This run uses the IHP SG13G2 PDK with a modified .lib file. The gates' delay, capacitance and power values were changed, so the results differ from those of the original IHP SG13G2. The other PDK files (.lef, .gds, wire RC) are unchanged.

<file path="src/rtl/register_bank_mem_uret_pkg.sv">
// Shared constants for the register bank: FSM encoding, fill-select codes
// and a width helper used to check that the sweep pointer fits AddrBits.
package register_bank_mem_uret_pkg;

  // Sweep FSM encoding
  localparam logic [0:0] ST_IDLE  = 1'b0;
  localparam logic [0:0] ST_SWEEP = 1'b1;

  // Fill value selection for a sweep
  localparam logic [0:0] FILL_ZERO   = 1'b0;
  localparam logic [0:0] FILL_PRESET = 1'b1;

  // Smallest w with 2**w >= n
  function automatic int clog2_w(input int n);
    int w;
    w = 0;
    for (int i = 0; i < 32; i++) begin
      if ((1 << w) < n) w = w + 1;
    end
    return w;
  endfunction

endpackage

</file>
<file path="src/rtl/register_bank_mem_uret_if.sv">
// Bus bundle for the register bank.
// Handshake: there is no ready path. Every request (WrEn, RdEn, ClrReq,
// PreReq) is sampled only on a qualified step (ClockEnable & Tick) and is
// either performed or reported (WrErr) on that same edge; RdValid and WrErr
// are single-clock responses registered on the sampling edge.
interface register_bank_mem_uret_if #(
  parameter int NrOfBits = 8,
  parameter int AddrBits = 4
);
  logic                WrEn;
  logic [AddrBits-1:0] WrAddr;
  logic [NrOfBits-1:0] WrData;
  logic [NrOfBits-1:0] WrMask;
  logic                RdEn;
  logic [AddrBits-1:0] RdAddr;
  logic [NrOfBits-1:0] RdData;
  logic                RdValid;
  logic                ClrReq;
  logic                PreReq;
  logic                Busy;
  logic                WrErr;
  logic [0:0]          SweepState;

  modport master (
    output WrEn, WrAddr, WrData, WrMask, RdEn, RdAddr, ClrReq, PreReq,
    input  RdData, RdValid, Busy, WrErr, SweepState
  );

  modport slave (
    input  WrEn, WrAddr, WrData, WrMask, RdEn, RdAddr, ClrReq, PreReq,
    output RdData, RdValid, Busy, WrErr, SweepState
  );
endinterface

</file>
<file path="src/rtl/register_bank_mem_uret_sweep_ctrl.sv">
// Sweep engine: walks a pointer over every entry, one entry per step,
// writing the selected fill value. Requests arriving mid-sweep are ignored.
module sweep_ctrl_uret
  import register_bank_mem_uret_pkg::*;
#(
  parameter int NrOfRegs = 16,
  parameter int AddrBits = 4
) (
  input  logic                Clock,
  input  logic                Reset_n,
  input  logic                Step,
  input  logic                ClrReq,
  input  logic                PreReq,
  output logic                Busy,
  output logic                SweepWe,
  output logic [AddrBits-1:0] SweepPtr,
  output logic [0:0]          FillSel,
  output logic [0:0]          State
);

  localparam logic [AddrBits-1:0] LastPtr = AddrBits'(NrOfRegs - 1);

  logic [0:0]          state_q;
  logic [AddrBits-1:0] ptr_q;
  logic [0:0]          fill_q;

  // FSM, pointer and fill register; clear wins over preset
  always_ff @(posedge Clock or negedge Reset_n) begin
    if (!Reset_n) begin
      state_q <= ST_IDLE;
      ptr_q   <= '0;
      fill_q  <= FILL_ZERO;
    end else if (Step) begin
      case (state_q)
        ST_IDLE: begin
          if (ClrReq) begin
            state_q <= ST_SWEEP;
            fill_q  <= FILL_ZERO;
            ptr_q   <= '0;
          end else if (PreReq) begin
            state_q <= ST_SWEEP;
            fill_q  <= FILL_PRESET;
            ptr_q   <= '0;
          end
        end
        ST_SWEEP: begin
          if (ptr_q == LastPtr) begin
            state_q <= ST_IDLE;
            ptr_q   <= '0;
          end else begin
            ptr_q <= ptr_q + AddrBits'(1);
          end
        end
        default: state_q <= ST_IDLE;
      endcase
    end
  end

  assign Busy     = (state_q == ST_SWEEP);
  assign SweepWe  = Step && (state_q == ST_SWEEP);
  assign SweepPtr = ptr_q;
  assign FillSel  = fill_q;
  assign State    = state_q;

endmodule

</file>
<file path="src/rtl/register_bank_mem_uret.sv">
// Register bank: NrOfRegs x NrOfBits storage with one masked write port,
// one registered read-first read port and a clear/preset sweep engine.
module register_bank_mem_uret
  import register_bank_mem_uret_pkg::*;
#(
  parameter int                NrOfBits    = 8,
  parameter int                NrOfRegs    = 16,
  parameter int                AddrBits    = 4,
  parameter logic [NrOfBits-1:0] PresetValue = '1
) (
  input  logic Clock,
  input  logic Reset_n,
  input  logic ClockEnable,
  input  logic Tick,
  register_bank_mem_uret_if.slave bus
);

  if (NrOfRegs < 2 || clog2_w(NrOfRegs) > AddrBits) begin : g_bad_size
    $error("register_bank_mem_uret: NrOfRegs must be in 2..2**AddrBits");
  end

  localparam logic [AddrBits:0] NRegs = (AddrBits + 1)'(NrOfRegs);

  logic                step;
  logic                busy;
  logic                sweep_we;
  logic [AddrBits-1:0] sweep_ptr;
  logic [0:0]          fill_sel;
  logic [0:0]          state;
  logic                wr_oor;
  logic                rd_oor;
  logic [NrOfBits-1:0] fill_val;
  logic [NrOfBits-1:0] mem [NrOfRegs];

  assign step     = ClockEnable & Tick;
  assign wr_oor   = ({1'b0, bus.WrAddr} >= NRegs);
  assign rd_oor   = ({1'b0, bus.RdAddr} >= NRegs);
  assign fill_val = (fill_sel == FILL_PRESET) ? PresetValue : '0;

  sweep_ctrl_uret #(
    .NrOfRegs (NrOfRegs),
    .AddrBits (AddrBits)
  ) u_sweep (
    .Clock    (Clock),
    .Reset_n  (Reset_n),
    .Step     (step),
    .ClrReq   (bus.ClrReq),
    .PreReq   (bus.PreReq),
    .Busy     (busy),
    .SweepWe  (sweep_we),
    .SweepPtr (sweep_ptr),
    .FillSel  (fill_sel),
    .State    (state)
  );

  // Storage: sweep fill has the array while busy, otherwise the masked write
  always_ff @(posedge Clock or negedge Reset_n) begin
    if (!Reset_n) begin
      for (int i = 0; i < NrOfRegs; i++) mem[i] <= '0;
    end else if (sweep_we) begin
      mem[sweep_ptr] <= fill_val;
    end else if (step && bus.WrEn && !busy && !wr_oor) begin
      mem[bus.WrAddr] <= (mem[bus.WrAddr] & ~bus.WrMask) | (bus.WrData & bus.WrMask);
    end
  end

  // Registered read port (read-first) plus RdValid/WrErr pulses
  always_ff @(posedge Clock or negedge Reset_n) begin
    if (!Reset_n) begin
      bus.RdData  <= '0;
      bus.RdValid <= 1'b0;
      bus.WrErr   <= 1'b0;
    end else begin
      bus.RdValid <= step && bus.RdEn;
      bus.WrErr   <= step && bus.WrEn && (busy || wr_oor);
      if (step && bus.RdEn) begin
        bus.RdData <= rd_oor ? '0 : mem[bus.RdAddr];
      end
    end
  end

  assign bus.Busy       = busy;
  assign bus.SweepState = state;

endmodule

</file>
<file path="src/flat_wrapper.sv">
// flat-port wrapper written by rule: the top's interface ports become plain ports
module register_bank_mem_uret_flat import register_bank_mem_uret_pkg::*;
#(
  parameter int                NrOfBits    = 8,
  parameter int                NrOfRegs    = 16,
  parameter int                AddrBits    = 4,
  parameter logic [NrOfBits-1:0] PresetValue = '1
)
  (Clock, Reset_n, ClockEnable, Tick, bus_WrEn, bus_WrAddr, bus_WrData, bus_WrMask, bus_RdEn, bus_RdAddr, bus_ClrReq, bus_PreReq, bus_RdData, bus_RdValid, bus_Busy, bus_WrErr, bus_SweepState);
  register_bank_mem_uret_if #(.NrOfBits(NrOfBits), .AddrBits(AddrBits)) bus_i ();
  input  logic Clock;
  input  logic Reset_n;
  input  logic ClockEnable;
  input  logic Tick;
  input wire logic [$bits(bus_i.WrEn)-1:0] bus_WrEn;
  input wire logic [$bits(bus_i.WrAddr)-1:0] bus_WrAddr;
  input wire logic [$bits(bus_i.WrData)-1:0] bus_WrData;
  input wire logic [$bits(bus_i.WrMask)-1:0] bus_WrMask;
  input wire logic [$bits(bus_i.RdEn)-1:0] bus_RdEn;
  input wire logic [$bits(bus_i.RdAddr)-1:0] bus_RdAddr;
  input wire logic [$bits(bus_i.ClrReq)-1:0] bus_ClrReq;
  input wire logic [$bits(bus_i.PreReq)-1:0] bus_PreReq;
  output wire logic [$bits(bus_i.RdData)-1:0] bus_RdData;
  output wire logic [$bits(bus_i.RdValid)-1:0] bus_RdValid;
  output wire logic [$bits(bus_i.Busy)-1:0] bus_Busy;
  output wire logic [$bits(bus_i.WrErr)-1:0] bus_WrErr;
  output wire logic [$bits(bus_i.SweepState)-1:0] bus_SweepState;
  assign bus_i.WrEn = bus_WrEn;
  assign bus_i.WrAddr = bus_WrAddr;
  assign bus_i.WrData = bus_WrData;
  assign bus_i.WrMask = bus_WrMask;
  assign bus_i.RdEn = bus_RdEn;
  assign bus_i.RdAddr = bus_RdAddr;
  assign bus_i.ClrReq = bus_ClrReq;
  assign bus_i.PreReq = bus_PreReq;
  assign bus_RdData = bus_i.RdData;
  assign bus_RdValid = bus_i.RdValid;
  assign bus_Busy = bus_i.Busy;
  assign bus_WrErr = bus_i.WrErr;
  assign bus_SweepState = bus_i.SweepState;
  register_bank_mem_uret #(.NrOfBits(NrOfBits), .NrOfRegs(NrOfRegs), .AddrBits(AddrBits), .PresetValue(PresetValue)) u_core (.Clock(Clock), .Reset_n(Reset_n), .ClockEnable(ClockEnable), .Tick(Tick), .bus(bus_i));
endmodule
</file>
<file path="config.mk">
export PLATFORM = ihp-sg13g2
export DESIGN_NAME = register_bank_mem_uret_flat
export DESIGN_NICKNAME = d
export VERILOG_FILES = /design/src/rtl/register_bank_mem_uret_pkg.sv /design/src/rtl/register_bank_mem_uret_if.sv /design/src/rtl/register_bank_mem_uret_sweep_ctrl.sv /design/src/rtl/register_bank_mem_uret.sv /design/src/flat_wrapper.sv
export SDC_FILE = /design/constraint.sdc
export NUM_CORES = 1
export LEC_CHECK = 0
export BUFFER_PORTS_ARGS = -buffer_cell sg13g2_buf_2
export CAP_MARGIN = 20
export CORE_MARGIN = 20
export CORE_UTILIZATION = 25
export CTS_CLUSTER_SIZE = 7
export DETAILED_ROUTE_END_ITERATION = 6
export GPL_TIMING_DRIVEN = 0
export LIB_FILES = /design/modified/sg13g2_stdcell_typ_1p20V_25C.lib
export PLACE_DENSITY = 0.51
export SYNTH_ARGS = -nofsm -noshare
export SYNTH_HDL_FRONTEND = slang
export SYNTH_SLANG_ARGS = --single-unit
</file>
<file path="constraint.sdc">
create_clock -name Clock -period 2 [get_ports Clock]
set_input_delay 0.1 -clock Clock [delete_from_list [all_inputs] [get_ports Clock]]
set_output_delay 0.1 -clock Clock [all_outputs]
set_load 0.01 [all_outputs]
</file>
<file path="ihp-sg13g2_excerpts/config.mk">
# Some lines of ihp-sg13g2/config.mk
# A value set with ?= is a default, which the design's own settings replace.
export DONT_USE_CELLS += \
sg13g2_lgcp_1 \
sg13g2_sighold \
sg13g2_slgcp_1 \
sg13g2_dfrbp_2
export IO_PLACER_V ?= Metal2
export IO_PLACER_H ?= Metal3
export CORE_MARGIN ?= 17.5
export PLACE_DENSITY ?= 0.65
export MIN_ROUTING_LAYER    ?= Metal2
export MAX_ROUTING_LAYER    ?= Metal5
</file>
<file path="ihp-sg13g2_excerpts/tech.lef">
# Some lines of ihp-sg13g2/lef/sg13g2_tech.lef
LAYER Metal2
  TYPE ROUTING ;
  DIRECTION VERTICAL ;
  PITCH 0.48 ;
  WIDTH 0.20 ;
END Metal2
LAYER Metal3
  TYPE ROUTING ;
  DIRECTION HORIZONTAL ;
  PITCH 0.42 ;
  WIDTH 0.20 ;
END Metal3
LAYER Metal4
  TYPE ROUTING ;
  DIRECTION VERTICAL ;
  PITCH 0.48 ;
  WIDTH 0.20 ;
END Metal4
LAYER Metal5
  TYPE ROUTING ;
  DIRECTION HORIZONTAL ;
  PITCH 0.42 ;
  WIDTH 0.20 ;
END Metal5
# Some lines of ihp-sg13g2/lef/sg13g2_stdcell.lef
SITE CoreSite
  CLASS CORE ;
  SIZE 0.48 BY 3.78 ;
END CoreSite
</file>
<file path="ihp-sg13g2_excerpts/setRC.tcl">
# Some lines of ihp-sg13g2/setRC.tcl
# kohm/um and pF/um, for estimates until the routed wires are extracted.
set_layer_rc -layer Metal2 -resistance 2.53519E-03 -capacitance 1.69121E-04
set_layer_rc -layer Metal3 -resistance 1.54329E-03 -capacitance 1.82832E-04
set_layer_rc -layer Metal4 -resistance 6.31424E-04 -capacitance 1.66454E-04
set_layer_rc -layer Metal5 -resistance 6.84051E-04 -capacitance 8.57431E-05
set_wire_rc -signal -resistance 2.07259E-03 -capacitance 1.73072E-04
set_wire_rc -clock -resistance 2.48603E-03 -capacitance 1.44812E-04
</file>
<file path="ihp-sg13g2_excerpts/modified/cells.lib">
/* modified .lib (not the original values) */
/* An excerpt, not the whole library; the values are the modified ones that the flow read. Cells:
   for some kinds of gate, the type with the most total area after synthesis of run 1. It also
   covers part of the worst setup path after layout of run 1. Delay tables are given for some arcs
   of that path, cut to the rows and columns near its slews and loads. Where several tables fit an
   arc's edges, the slowest sets its delay; tables that set no delay on this path are left out. The
   other tables are samples, cut to their first index points. Everything else is left out. */
/* /design/modified/sg13g2_stdcell_typ_1p20V_25C.lib (modified) */
library (sg13g2_stdcell_typ_1p20V_25C) {
  delay_model : table_lookup;
  capacitive_load_unit (1,pf);
  leakage_power_unit : "1pW";
  time_unit : "1ns";
  voltage_unit : "1V";
  input_threshold_pct_fall : 50;
  input_threshold_pct_rise : 50;
  nom_voltage : 1.2;
  output_threshold_pct_fall : 50;
  output_threshold_pct_rise : 50;
  slew_lower_threshold_pct_fall : 20;
  slew_lower_threshold_pct_rise : 20;
  slew_upper_threshold_pct_fall : 80;
  slew_upper_threshold_pct_rise : 80;
  power_lut_template (POWER_7x7ds1) {
    variable_1 : input_transition_time;
    variable_2 : total_output_net_capacitance;
  }
  lu_table_template (TIMING_DELAY_7x7ds1) {
    variable_1 : input_net_transition;
    variable_2 : total_output_net_capacitance;
  }
  power_lut_template (passive_POWER_7x1ds1) {
    variable_1 : input_transition_time;
  }
  cell (sg13g2_a21oi_1) {
    area : 9.072;
    cell_leakage_power : 57.2385;
    pin (Y) {
      direction : "output";
      function : "!((A1*A2)+B1)";
      max_capacitance : 0.3;
      timing () {
        related_pin : "B1";
        timing_sense : negative_unate;
        timing_type : combinational;
        when : "(A1 * !A2)";
        cell_fall (TIMING_DELAY_7x7ds1) {
          index_1 ("0.0966, 0.174, 0.3294");
          index_2 ("0.001, 0.0234");
          values ( \
            "0.0312744, 0.0855713", \
            "0.0395061, 0.110063", \
            "0.0501002, 0.146797" \
          );
        }
      }
    }
    pin (A1) {
      direction : "input";
      capacitance : 0.00289336;
    }
    pin (A2) {
      direction : "input";
      capacitance : 0.00292751;
    }
    pin (B1) {
      direction : "input";
      capacitance : 0.00276316;
    }
  }
  cell (sg13g2_and2_1) {
    area : 9.072;
    cell_leakage_power : 63.3006;
    pin (X) {
      direction : "output";
      function : "(A*B)";
      max_capacitance : 0.3;
      timing () {
        related_pin : "A";
        timing_sense : positive_unate;
        timing_type : combinational;
        cell_rise (TIMING_DELAY_7x7ds1) {
          index_1 ("0.0186, 0.0966, 0.174");
          index_2 ("0.001, 0.0234");
          values ( \
            "0.052375, 0.106715", \
            "0.0778049, 0.132914", \
            "0.0944927, 0.150254" \
          );
        }
      }
    }
    pin (A) {
      direction : "input";
      capacitance : 0.00211032;
    }
    pin (B) {
      direction : "input";
      capacitance : 0.00210498;
    }
  }
  cell (sg13g2_buf_1) {
    area : 7.2576;
    cell_leakage_power : 82.7377;
    pin (X) {
      direction : "output";
      function : "A";
      max_capacitance : 0.3;
    }
    pin (A) {
      direction : "input";
      capacitance : 0.00199178;
    }
  }
  cell (sg13g2_buf_16) {
    area : 45.36;
    pin (X) {
      direction : "output";
      function : "A";
      max_capacitance : 4.8;
      timing () {
        related_pin : "A";
        timing_sense : positive_unate;
        timing_type : combinational;
        cell_rise (TIMING_DELAY_7x7ds1) {
          index_1 ("0.0966, 0.174");
          index_2 ("0.001, 0.3744");
          values ( \
            "0.0711436, 0.12827", \
            "0.0896998, 0.148358" \
          );
        }
      }
    }
    pin (A) {
      direction : "input";
      capacitance : 0.0150039;
    }
  }
  cell (sg13g2_buf_4) {
    area : 14.5152;
    pin (X) {
      direction : "output";
      function : "A";
      max_capacitance : 1.2;
      timing () {
        related_pin : "A";
        timing_sense : positive_unate;
        timing_type : combinational;
        cell_fall (TIMING_DELAY_7x7ds1) {
          index_1 ("0.0186, 0.0966");
          index_2 ("0.001, 0.0936");
          values ( \
            "0.0474579, 0.096251", \
            "0.0758823, 0.125442" \
          );
        }
      }
    }
    pin (A) {
      direction : "input";
      capacitance : 0.00325789;
    }
  }
  cell (sg13g2_dfrbpq_1) {
    area : 48.9888;
    cell_leakage_power : 219.522;
    pin (Q) {
      direction : "output";
      function : "IQ";
      max_capacitance : 0.3;
      timing () {
        related_pin : "CLK";
        timing_sense : non_unate;
        timing_type : rising_edge;
        cell_rise (TIMING_DELAY_7x7ds1) {
          index_1 ("0.0186, 0.0966");
          index_2 ("0.0234, 0.039, 0.0648");
          values ( \
            "0.232634, 0.278116, 0.353579", \
            "0.272687, 0.318291, 0.393378" \
          );
        }
      }
    }
    pin (CLK) {
      direction : "input";
      capacitance : 0.00285277;
      internal_power () {
        rise_power (passive_POWER_7x1ds1) {
          index_1 ("0.0186, 0.0966");
          values ( \
            "0.0166807, 0.0160974" \
          );
        }
      }
    }
    pin (D) {
      direction : "input";
      capacitance : 0.00146221;
    }
    pin (RESET_B) {
      direction : "input";
      capacitance : 0.00523926;
    }
    ff (IQ,IQN) {
      clear : "RESET_B'";
      clocked_on : "CLK";
      next_state : "D";
    }
  }
  cell (sg13g2_inv_1) {
    area : 5.4432;
    cell_leakage_power : 52.2927;
    pin (Y) {
      direction : "output";
      function : "!(A)";
      max_capacitance : 0.3;
      timing () {
        related_pin : "A";
        timing_sense : negative_unate;
        timing_type : combinational;
        cell_rise (TIMING_DELAY_7x7ds1) {
          index_1 ("0.0186, 0.0966, 0.174");
          index_2 ("0.001, 0.0234");
          values ( \
            "0.0185082, 0.0764072", \
            "0.0358501, 0.114641", \
            "0.0445134, 0.144927" \
          );
        }
      }
    }
    pin (A) {
      direction : "input";
      capacitance : 0.00243733;
    }
  }
  cell (sg13g2_mux4_1) {
    area : 38.1024;
    cell_leakage_power : 218.538;
    pin (X) {
      direction : "output";
      function : "(A0*(!S0*!S1))+(A1*(S0*!S1))+(A2*(!S0*S1))+(A3*(S0*S1))";
      max_capacitance : 0.3;
      timing () {
        related_pin : "A0";
        timing_sense : positive_unate;
        timing_type : combinational;
        cell_rise (TIMING_DELAY_7x7ds1) {
          index_1 ("0.0186, 0.0966");
          index_2 ("0.001, 0.0234");
          values ( \
            "0.122369, 0.193286", \
            "0.151697, 0.222734" \
          );
        }
      }
      internal_power () {
        related_pin : "S1";
        rise_power (POWER_7x7ds1) {
          index_1 ("0.0186, 0.0966");
          index_2 ("0.001, 0.0234");
          values ( \
            "0.00981614, 0.0102111", \
            "0.0102034, 0.0106818" \
          );
        }
      }
    }
    pin (A0) {
      direction : "input";
      capacitance : 0.00203115;
    }
    pin (A1) {
      direction : "input";
      capacitance : 0.00201461;
    }
    pin (A2) {
      direction : "input";
      capacitance : 0.00203017;
    }
    pin (A3) {
      direction : "input";
      capacitance : 0.00207525;
    }
    pin (S0) {
      direction : "input";
      capacitance : 0.00602161;
    }
    pin (S1) {
      direction : "input";
      capacitance : 0.00366318;
    }
  }
  cell (sg13g2_nand3_1) {
    area : 9.072;
    cell_leakage_power : 57.542;
    pin (Y) {
      direction : "output";
      function : "!(A*B*C)";
      max_capacitance : 0.3;
      timing () {
        related_pin : "C";
        timing_sense : negative_unate;
        timing_type : combinational;
        cell_fall (TIMING_DELAY_7x7ds1) {
          index_1 ("0.0186, 0.0966, 0.174");
          index_2 ("0.001, 0.0234");
          values ( \
            "0.0617232, 0.207914", \
            "0.0895243, 0.241664", \
            "0.10788, 0.270198" \
          );
        }
      }
    }
    pin (A) {
      direction : "input";
      capacitance : 0.00233261;
    }
    pin (B) {
      direction : "input";
      capacitance : 0.00243769;
    }
    pin (C) {
      direction : "input";
      capacitance : 0.00241313;
    }
  }
  cell (sg13g2_nor2_1) {
    area : 7.2576;
    cell_leakage_power : 59.7049;
    pin (Y) {
      direction : "output";
      function : "!(A+B)";
      max_capacitance : 0.3;
    }
    pin (A) {
      direction : "input";
      capacitance : 0.00212848;
    }
    pin (B) {
      direction : "input";
      capacitance : 0.00204334;
    }
  }
  cell (sg13g2_nor4_1) {
    area : 10.8864;
    pin (Y) {
      direction : "output";
      function : "!(A+B+C+D)";
      max_capacitance : 0.3;
      timing () {
        related_pin : "B";
        timing_sense : negative_unate;
        timing_type : combinational;
        cell_rise (TIMING_DELAY_7x7ds1) {
          index_1 ("0.0186, 0.0966, 0.174");
          index_2 ("0.0234, 0.039, 0.0648");
          values ( \
            "0.419376, 0.622774, 0.958915", \
            "0.448559, 0.652622, 0.989274", \
            "0.471873, 0.676364, 1.01339" \
          );
        }
      }
    }
    pin (A) {
      direction : "input";
      capacitance : 0.00209072;
    }
    pin (B) {
      direction : "input";
      capacitance : 0.0021021;
    }
    pin (C) {
      direction : "input";
      capacitance : 0.00208063;
    }
    pin (D) {
      direction : "input";
      capacitance : 0.00198281;
    }
  }
  cell (sg13g2_o21ai_1) {
    area : 9.072;
    cell_leakage_power : 74.7176;
    pin (Y) {
      direction : "output";
      function : "!((A1+A2)*B1)";
      max_capacitance : 0.3;
      timing () {
        related_pin : "B1";
        timing_sense : negative_unate;
        timing_type : combinational;
        when : "(!A1 * A2)";
        cell_rise (TIMING_DELAY_7x7ds1) {
          index_1 ("0.0186, 0.0966, 0.174");
          index_2 ("0.001, 0.0234");
          values ( \
            "0.0172995, 0.0685496", \
            "0.0329947, 0.097189", \
            "0.0412581, 0.121077" \
          );
        }
      }
      internal_power () {
        related_pin : "B1";
        rise_power (POWER_7x7ds1) {
          index_1 ("0.0186, 0.0966");
          index_2 ("0.001, 0.0234");
          values ( \
            "0.00253743, 0.0033069", \
            "0.00230764, 0.00295326" \
          );
        }
      }
    }
    pin (A1) {
      direction : "input";
      capacitance : 0.00364127;
    }
    pin (A2) {
      direction : "input";
      capacitance : 0.00360785;
    }
    pin (B1) {
      direction : "input";
      capacitance : 0.0034664;
    }
  }
  cell (sg13g2_or4_1) {
    area : 14.5152;
    cell_leakage_power : 63.2956;
    pin (X) {
      direction : "output";
      function : "(A+B+C+D)";
      max_capacitance : 0.3;
      timing () {
        related_pin : "A";
        timing_sense : positive_unate;
        timing_type : combinational;
        cell_rise (TIMING_DELAY_7x7ds1) {
          index_1 ("0.0186, 0.0966, 0.174");
          index_2 ("0.001, 0.0234, 0.039");
          values ( \
            "0.058093, 0.117984, 0.155983", \
            "0.0951418, 0.154901, 0.192913", \
            "0.120743, 0.181565, 0.219438" \
          );
        }
      }
    }
    pin (A) {
      direction : "input";
      capacitance : 0.00251021;
    }
    pin (B) {
      direction : "input";
      capacitance : 0.00242224;
    }
    pin (C) {
      direction : "input";
      capacitance : 0.00239046;
    }
    pin (D) {
      direction : "input";
      capacitance : 0.00231082;
    }
  }
}
</file>
(results with the modified .lib)
==> Cells and area after synthesis of run 1, for the excerpt's cell types <==
{ "synth_cell_usage": {"columns": ["cell", "count", "total_area_um2"], "rows": [
  ["dfrbpq_1", 144, 7054.4],
  ["mux4_1", 47, 1790.8],
  ["o21ai_1", 135, 1224.7],
  ["a21oi_1", 111, 1007.0],
  ["nor2_1", 113, 820.1],
  ["buf_1", 60, 435.5],
  ["nand3_1", 42, 381.0],
  ["inv_1", 42, 228.6],
  ["buf_4", 8, 116.1],
  ["and2_1", 9, 81.6],
  ["buf_16", 1, 45.4],
  ["nor4_1", 3, 32.7],
  ["or4_1", 2, 29.0],
  ["other types (20)", 269, 3120.9],
  ["all cells", 986, 16367.8]
]} }

==> Cell delays on the worst setup path of the routed design of run 1 <==
With extracted wires. A load is pins plus wire; the timer also models wire resistance, so a delay can differ from the table's value at that load.
{ "layout_path_start": {"path_type": "reg2reg", "launch_clock_arrival_ns": 0.2590} }
{ "layout_path_arcs": {"columns": ["cell", "pins", "edge_in_out", "input_wire_delay_ns", "input_slew_ns", "load_pF", "cell_delay_ns"], "rows": [
  ["dfrbpq_1", "CLK->Q", "rise->rise", 0.0000, 0.0210, 0.0302, 0.2535],
  ["buf_16", "A->X", "rise->rise", 0.0003, 0.1344, 0.0150, 0.0824],
  ["buf_1", "A->X", "rise->rise", 0.0002, 0.0179, 0.0312, 0.1037],
  ["nand3_1", "C->Y", "rise->fall", 0.0003, 0.1009, 0.0042, 0.1124],
  ["buf_4", "A->X", "fall->fall", 0.0000, 0.0678, 0.0480, 0.0896],
  ["buf_1", "A->X", "fall->fall", 0.0010, 0.0389, 0.0254, 0.0918],
  ["buf_1", "A->X", "fall->fall", 0.0002, 0.0645, 0.0502, 0.1424],
  ["nor4_1", "B->Y", "fall->rise", 0.0005, 0.1213, 0.0254, 0.4824],
  ["buf_1", "A->X", "rise->rise", 0.0009, 0.5168, 0.0375, 0.2044],
  ["a21oi_1", "B1->Y", "rise->fall", 0.0007, 0.1218, 0.0065, 0.0486],
  ["o21ai_1", "B1->Y", "fall->rise", 0.0001, 0.0465, 0.0071, 0.0381]
]} }
{ "layout_capture": {"t_arrival_ns": 1.9125, "required_time_ns": 2.1201, "slack_ns": 0.2076} }

(results with the modified .lib)
==> run metrics, run 1 <==
WL/cell=43.39 um; Tmin final=between 1500 and 2000 ps; Metal2 Wirelength=between 20000 and 25000 um; commonest non-fill, non-tap cells in the layout=144 x dfrbpq_1, 135 x o21ai_1, 133 x buf_1, 113 x nor2_1, 111 x a21oi_1; global-route wire length before repair=between 70000 and 80000 um; Metal4 usage=less than 1%; Place WS=about 160 ps; Setup Skew=between 8 and 9 ps; antenna violations before repair=0; crit path max fanout=8; DRT Wirelength=approximately 50000 um; Starting Density=roughly a quarter; largest net degree at the start of global routing=17; FILL cells=between 4000 and 5000; DR WL Metal3=23580 um; Antenna diodes=0; worst-skew pair later-pin latency=~260 ps; critical path arrival=between 1500 and 2000 ps; clk buf depth=3; Reg2Reg Setup Slack=210 ps; Clk network pwr share=between 20% and 30%; Finished Layout Cells=roughly 1200; Die Height=a little under 300 um; core footprint=63710 um^2; grt ovf=0; status=finished, violations left; I/O Buffers=36; Post-CTS Setup Inserts=0; Die Span X=around 300 um; Net Switching=slightly above 3 mW; actual slew at the worst max-slew pin=516.8 ps; worst setup margin=about 210 ps; Metal4 WL=between 3000 and 4000 um; Ys Warns=1; Global Route Usage Sum=~7.5%; CTS buffer count=slightly below 50; Final Util=29.82%; routed vias/inst=7.340; CP required=about 2100 ps; R2R cell count=10; max frequency=around 560 MHz; Nets=approximately 1200; die area=between 80000 and 90000 um^2; leakage power=approximately 1500 nW; Final ANT Viol Nets=0; max-slew violation count=0; Num Clock Sinks=~140; global routing usage on Metal3=12.46%; hold-critical path depth=3; Max Cap Viol=0; Final TNS setup=0 ps; fin crit share=roughly 90%; HP Class=in -> reg; post-layout power=approximately 16 mW; DRC=0; DRT iter0 DRCs=roughly 610; Design Area, Final=~19000 um^2; endpoints failing hold=0; CTS tree=built; I/O pins=44; Post-Syn Nets=just over 1000; Comb pwr share=between 10% and 20%; synthesis-to-layout area growth=16.04%; H-tree depth=5; HPWL Detailed=40000 um; post-synthesis register bit count=roughly 140; critical path class=reg -> reg; nature of the critical path endpoint=register; Syn Inst Count=approximately 990; unrepaired setup endpoints after global routing=no; Seq/Total Area, Yosys=between 40% and 50%; fraction of layout cells with a size suffix above 1=15.15%; syn_area_per_cell=16.60 um^2; Placement Cell Area=17230 um^2; failing checks=max-fanout violations; cell internal pwr=13.33 mW; vias=8529; WHS=between 70 and 80 ps; Synth Flop Type=dfrbpq_1; max-fanout violation count=1; commonest non-fill, non-tap cell in the layout=dfrbpq_1; area of the mapped netlist=16370 um^2; CTS root buf=buf_8; first drt pass iteration count=4; CTS clk-pin slew, worst paths=around 20 ps; CP startpoint kind=register; Max VDD drop=just over 9 mV; Site Rows=66; Synth cell types=33; Final setup viols=0; gp weighted congestion=0.5378; # Taps=0; vias in the first global route=about 8700; Sw Share=18.57%; share of power burned in registers=54.4%; Pwr Density=roughly 860 nW/um^2; GRT Max-Usage Layer=Metal2; slew margin rel.=between 70 and 80%; routing usage on Metal2=16.91%; Placed Instances=between 1000 and 1500
## critical path: stages (launching register included)
cell and delay (ps):
dfrbpq_1 250, buf_16 80, buf_1 100, nand3_1 110
buf_4 90, buf_1 90, buf_1 140, nor4_1 480
buf_1 200, a21oi_1 50, o21ai_1 40
## routing by layer
layer   part of all wire, %  up-vias
Metal1                    -     4009
Metal2                   45     4179
Metal3                   47      322
Metal4                  7.4       19
Metal5                 0.82        -
## cell usage after synthesis (8+ instances only)
master | n | area, um^2
and2_1 | 9 | 81.65
nor2_1 | 113 | 820.1
nand4_1 | 8 | 87.09
a21oi_1 | 111 | 1007
inv_1 | 42 | 228.6
mux4_1 | 47 | 1791
o21ai_1 | 135 | 1225
nand3b_1 | 12 | 152.4
buf_2 | 42 | 381.0
nand3_1 | 42 | 381.0
mux2_1 | 49 | 889.1
nand2_1 | 27 | 196.0
nor3_1 | 10 | 90.72
buf_1 | 60 | 435.5
nand2b_1 | 22 | 199.6
buf_4 | 8 | 116.1
nor2b_1 | 16 | 145.2
a21oi_2 | 12 | 174.2
dfrbpq_1 | 144 | 7054
a22oi_1 | 45 | 488.2
## kinds of logic after synthesis
group	count (synthesis)	synth area share, %
buf+inv	157	7.649
compound gates	310	18.24
mux	96	16.37
simple gates	279	14.64
flops	144	43.10
## worst paths after layout
check | from | to
max | u_core.u_sweep.Busy$_DFFE_PN0P_ | u_core.mem[72]$_DFFE_PN0P_
min reg2reg | u_core.bus.RdData[4]$_DFFE_PN0P_ | u_core.bus.RdData[4]$_DFFE_PN0P_
max reg2reg | u_core.u_sweep.Busy$_DFFE_PN0P_ | u_core.mem[72]$_DFFE_PN0P_
min in group asynchronous | Reset_n | u_core.mem[70]$_DFFE_PN0P_
max in group asynchronous | Reset_n | u_core.mem[19]$_DFFE_PN0P_
min | bus_WrEn | u_core.bus.WrErr$_DFF_PN0_
## power groups by stage
stage / Clock [mW] / Combinational [mW] / Sequential [mW]
final: 4.48 / 2.99 / 8.90
after global routing: 4.63 / 3.21 / 9.01
after CTS: 4.49 / 2.94 / 8.90
after detailed placement: 0 / 2.91 / 8.93
after global placement: 0 / 2.79 / 8.93
after floorplan: 0 / 2.06 / 8.67
## cell type report
cell class	count	area [um^2]	area share, %
multi-input cells	685	8063	42.45
flip-flops and latches	144	7054	37.14
clock buffers	65	1736	9.141
plain buffers	112	1002	5.273
repair buffers	111	889.1	4.680
inverters	45	250.4	1.318
## what timing repair did
| item | 4_1_cts | 5_1_grt |
|---|---|---|
| hold buffers | 2 | 0 |
| endpoints found under the hold margin | 1 | 0 |
| gates resized for setup | 0 | 0 |
## sequential cells by signal, indices dropped and copies added (netlist names)
| name | flops |
|---|---|
| u_core.mem | 128 |
| u_core.bus.RdData | 8 |
| u_core.u_sweep.FillSel | 1 |
| u_core.bus.WrErr | 1 |
| u_core.u_sweep.SweepPtr | 4 |
| u_core.u_sweep.Busy | 1 |
| u_core.bus.RdValid | 1 |
No activity file was read; power rests on OpenSTA's default activity.
==> run 2, diff against run 1 <==
CORE_MARGIN = unset   (was 20)
(results with the modified .lib)
==> run 2 against run 1 <==
The run still ends with max-fanout violations unresolved. Worst hold slack worse by 28 ps. Fmax is 3.9% higher. Highest routed layer unchanged. Count of clock-buffer cells in the layout stayed put. Via count hardly changed. Largest cell class unchanged. Sequential share of layout area hardly changed. Non-clock buffer count is 1 lower. Critical endpoint is now u_core.mem[67]$_DFFE_PN0P_. Routed wire length is 4.4% higher.
==> run metrics, run 2 (synthesis gave the netlist of run 1 again) <==
status=finished, violations left; failing checks=max-fanout violations; die area=between 80000 and 90000 um^2; Starting Density=25.31%; Max VDD drop=between 8 and 9 mV; clk buf depth=3; first drt pass iteration count=5; worst-skew pair later-pin latency=260 ps; DRC=0; Top Metal Used=Metal5; FILL cells=about 4300; DRT iter0 DRCs=697; Final setup viols=0; area of the multi-input gates=8063 um^2; Site Rows=67; Slowest cell on crit path=nor4_1; vias in the first global route=around 8600; WHS=around 47 ps; critical path arrival=approximately 1900 ps; Nets=between 1000 and 1500; gp weighted congestion=0.5326; Metal4 WL=~4100 um; Antenna diodes=0; Global Route Usage Sum=under 10%; CTS buffer count=49; reg2reg start=u_core.u_sweep.Busy$_DFFE_PN0P_; # Taps=0; routed vias/inst=about 7.4; fin crit share=roughly 86%; R2R cell count=10; Final TNS setup=0 ps; crit-path max cell delay=about 430 ps; WL/cell=45.33 um; CP required=approximately 2100 ps; Pwr Density=~860 nW/um^2; CP startpoint kind=register; Final ANT Viol Nets=0; HPWL Detailed=40600 um; vias=around 8500; core footprint=between 60000 and 70000 um^2; global-route wire length before repair=between 70000 and 80000 um; Max Cap Viol=0; Reg area=slightly above 7000 um^2; crit path from=u_core.u_sweep.Busy$_DFFE_PN0P_; max frequency=579.7 MHz; actual slew at the worst max-slew pin=525.5 ps; CTS tree=built; antenna violations before repair=0; I/O Buffers=36; CP Capture Point=u_core.mem[67]$_DFFE_PN0P_; commonest non-fill, non-tap cell in the layout=dfrbpq_1; endpoints failing hold=0; crit path max fanout=8; max-fanout violation count=1; Post-CTS Setup Inserts=0; CP most frequent cell=buf_1; Setup Skew=between 4 and 5 ps; Post-CTS Resized=0; critical path class=reg -> reg; Num Clock Sinks=roughly 140; Tmin final=~1700 ps; I/O pins=44; Worst R2R End=u_core.mem[67]$_DFFE_PN0P_; max-slew violation count=0; Reg2Reg Setup Slack=between 200 and 300 ps; unrepaired setup endpoints after global routing=no; Die Height=a little under 300 um; Place WS=73.95 ps; commonest non-fill, non-tap cells in the layout=144 x dfrbpq_1, 135 x o21ai_1, 132 x buf_1, 113 x nor2_1, 111 x a21oi_1; largest net degree at the start of global routing=17; slew margin rel.=between 70% and 80%; fraction of layout cells with a size suffix above 1=about 15%; HP Class=in -> reg; grt ovf=0; CTS root buf=buf_8; H-tree depth=5; max FFs per register=~130; critical-path cell list=buf_16 -> buf_1 -> nand3_1 -> buf_4 -> buf_1 -> buf_1 -> nor4_1 -> buf_1 -> a21oi_1 -> o21ai_1; Metal2 Wirelength=roughly 23000 um; DR WL Metal3=roughly 25000 um; Reg with most FFs=u_core.mem; CTS clk-pin slew, worst paths=20 ps; synthesis-to-layout area growth=15.99%; worst setup margin=275.1 ps; leakage power=1559 nW; DRT Wirelength=around 53000 um; Die Span X=about 290 um; nature of the critical path endpoint=register
-- run 2: how the worst min path moves through the flow --
stage / from / to / slack [ps] / depth (start not counted)
finish: bus_WrEn / u_core.bus.WrErr$_DFF_PN0_ / 50 / 3
floorplan: bus_ClrReq / u_core.u_sweep.FillSel$_DFFE_PN0P_ / 170 / 1
detailed placement: bus_ClrReq / u_core.u_sweep.FillSel$_DFFE_PN0P_ / 220 / 2
global route: bus_WrEn / u_core.bus.WrErr$_DFF_PN0_ / 40 / 3
global placement: bus_ClrReq / u_core.u_sweep.FillSel$_DFFE_PN0P_ / 220 / 2
CTS: bus_WrEn / u_core.bus.WrErr$_DFF_PN0_ / 40 / 3
-- run 2: cell type report --
cell class                 instances  share of cell area (%)
buffer                           112                   5.275
timing repair buffer             110                   4.644
multi-input combinational        685                   42.47
inverter                          45                   1.319
clock buffer                      65                   9.145
sequential                       144                   37.15
-- run 2: worst max-delay path, delay by kind of cell (launching register included) --
kind / cells / cell delay [ps]
AO/OA/AOI/OAI: 2 / 80
buffers and inverters: 6 / 720
flip-flops: 1 / 240
AND/OR/NAND/NOR: 2 / 550
-- run 2: power by group --
group | total (mW) | internal (mW) | switching (mW)
logic | 2.99 | 1.59 | 1.39
clock network | 4.46 | 3.39 | 1.07
registers | 8.91 | 8.34 | 0.565
-- run 2: metal layers --
layer | vias up | track usage (%)
Metal5 | - | 0.1462
Metal4 | 26 | 0.7695
Metal3 | 393 | 13.90
Metal2 | 4113 | 18.17
Metal1 | 4005 | -
-- run 2: stage by stage --
stage | power (mW) | instances | cell area (um^2) | util [%]
2_1_floorplan | 10.74 | 986 | 16370 | -
3_5_place_dp | 11.83 | 1094 | 17220 | 26.62
3_3_place_gp | 11.72 | 1022 | 16700 | 25.82
4_1_cts | 16.30 | 1161 | 18990 | 29.36
6_report | 16.36 | 1161 | 18990 | 29.36
5_1_grt | 16.84 | 1161 | 18990 | 29.36
-- run 2: repair_timing --
| item | 4_1_cts | 5_1_grt |
|---|---|---|
| hold endpoints to repair | 1 | 0 |
| endpoints found under the setup margin | 0 | 0 |
| hold buffers | 2 | 0 |
==> run 3, diff against run 2 <==
REMOVE_ABC_BUFFERS = 1   (was unset)
(results with the modified .lib)
==> run 3 against run 2 <==
Routed wire length fell by 13%. Worst hold slack improved by 16 ps. Largest power group unchanged. The run still ends with max-fanout violations unresolved. Die area did not move. Flip-flop and latch count did not move. Clock power barely moved. Fmax fell by 5.7%. Largest cell class unchanged.
==> run metrics, run 3 (synthesis gave the netlist of run 1 again) <==
status=finished, violations left; failing checks=max-fanout violations; routed vias/inst=7.386; Metal4 WL=1926 um; Tmin final=around 1800 ps; hold-critical path depth=3; synthesis-to-layout area growth=11.39%; max-fanout violation count=1; worst-skew pair later-pin latency=260 ps; critical-path cell list=buf_2 -> buf_1 -> buf_1 -> buf_1 -> nor2b_1 -> nand3_1 -> nand4_1 -> buf_1 -> o21ai_1 -> o21ai_1; endpoints failing hold=0; FILL cells=~4300; CTS root buf=buf_8; die area=about 85000 um^2; crit path max fanout=8; Design Area, Final=18230 um^2; Num Clock Sinks=144; CTS buffer count=49; CTS clk-pin slew, worst paths=about 20 ps; HPWL Detailed=36540 um; DRT iter0 DRCs=around 470; actual slew at the worst max-slew pin=between 1000 and 1500 ps; fin crit share=between 90% and 100%; I/O Buffers=43; critical path arrival=a little under 2000 ps; Slowest cell on crit path=nand4_1; clk buf depth=3; vias=7977; Die Height=roughly 290 um; global-route wire length before repair=66820 um; hold wc startpoint=bus_WrEn; R2R cell count=7; Reg with most FFs=u_core.mem; Global Route Usage Sum=between 7 and 8%; vias in the first global route=between 8000 and 9000; Placement Cell Area=approximately 16000 um^2; Reg2Reg Setup Slack=about 220 ps; Site Rows=67; Nets=between 1000 and 1500; largest net degree at the start of global routing=17; Antenna diodes=0; CP most frequent cell=buf_1; Final setup viols=0; max FFs per register=between 100 and 150; grt ovf=0; Top Metal Used=Metal5; gp weighted congestion=0.4618; Placed Instances=about 1000; DR WL Metal3=about 21000 um; max-slew violation count=0; Metal2 Wirelength=22430 um; commonest non-fill, non-tap cells in the layout=144 x dfrbpq_1, 135 x o21ai_1, 113 x nor2_1, 111 x a21oi_1, 96 x buf_1; commonest non-fill, non-tap cell in the layout=dfrbpq_1; hold endpoint=u_core.bus.WrErr$_DFF_PN0_; Die Span X=~290 um; Pwr Density=873.9 nW/um^2; core footprint=~65000 um^2; H-tree depth=5; max frequency=roughly 550 MHz; Setup Skew=about 5.6 ps; I/O pins=44; antenna violations before repair=0; Finished Layout Cells=1080; Final ANT Viol Nets=0; DRT Wirelength=45950 um; slew margin rel.=about 60%; nature of the critical path endpoint=register; post-layout power=between 15 and 20 mW; fraction of layout cells with a size suffix above 1=between 10 and 15%; Max VDD drop=slightly below 9 mV; unrepaired setup endpoints after global routing=no; Worst R2R End=u_core.mem[69]$_DFFE_PN0P_; reg2reg start=u_core.u_sweep.Busy$_DFFE_PN0P_; Max Cap Viol=0; critical path class=in -> reg; crit-path max cell delay=roughly 440 ps; CP startpoint kind=input pin; DRC=0; Final Util=28.20%; HP Class=in -> reg; WL/cell=between 40 and 50 um; CTS tree=built; first drt pass iteration count=5; CP required=between 2000 and 2500 ps; leakage power=approximately 1600 nW; # Taps=0; Starting Density=approximately a quarter
[run 3: repair_timing]
item                       CTS  global route
hold buffers                 2             0
hold endpoints to repair     1             0
setup endpoints to repair    0             8
setup buffers                0             0
gates resized for setup      0             1
[run 3: per-stage QoR]
stage | setup slack (ps) | TNS (ps) | hold WS (ps)
final | 170.3 | 0 | 63.06
after global routing | 96.72 | 0 | 38.10
after CTS | 82.79 | 0 | 33.50
after detailed placement | -137.4 | -1278 | 224.7
after global placement | -209.2 | -6811 | 225.4
after floorplan | 539.7 | 0 | 167.3
[run 3: worst max path at each step]
stage                                       to  slack, ps                             from  cells past startpoint
floorplan           u_core.mem[72]$_DFFE_PN0P_        540  u_core.u_sweep.Busy$_DFFE_PN0P_                      4
global placement    u_core.mem[76]$_DFFE_PN0P_       -210  u_core.u_sweep.Busy$_DFFE_PN0P_                      4
detailed placement  u_core.mem[57]$_DFFE_PN0P_       -140                    bus_WrAddr[2]                      9
CTS                 u_core.mem[57]$_DFFE_PN0P_         80  u_core.u_sweep.Busy$_DFFE_PN0P_                      7
global route        u_core.mem[24]$_DFFE_PN0P_        100                    bus_WrAddr[2]                     10
finish              u_core.mem[24]$_DFFE_PN0P_        170                    bus_WrAddr[2]                     10
[run 3: worst max-delay path, delay by kind of cell]
| family | cells | cell delay, ps |
|---|---|---|
| AND/OR/NAND/NOR | 3 | 780 |
| buffers and inverters | 5 | 770 |
| AO/OA/AOI/OAI | 2 | 300 |
[run 3: layout make-up]
cell class / count / area, um^2 / share of cell area, %
clock buffer: 65 / 1736 / 9.522
multi-input combinational: 685 / 8074 / 44.28
sequential: 144 / 7054 / 38.69
timing repair buffer: 141 / 1119 / 6.139
inverter: 45 / 250.4 / 1.373
[run 3: metal layers]
layer | track usage [%] | vias to the layer above
Metal5 | 0 | -
Metal4 | 0.2278 | 13
Metal3 | 11.99 | 239
Metal2 | 16.94 | 3884
Metal1 | - | 3841
[run 3: power by group]
| part | total, mW | switching (mW) | internal [mW] |
|---|---|---|---|
| logic | 2.63 | 1.19 | 1.44 |
| clock network | 4.45 | 1.06 | 3.39 |
| registers | 8.85 | 0.515 | 8.34 |
| total | 15.9 | 2.76 | 13.2 |
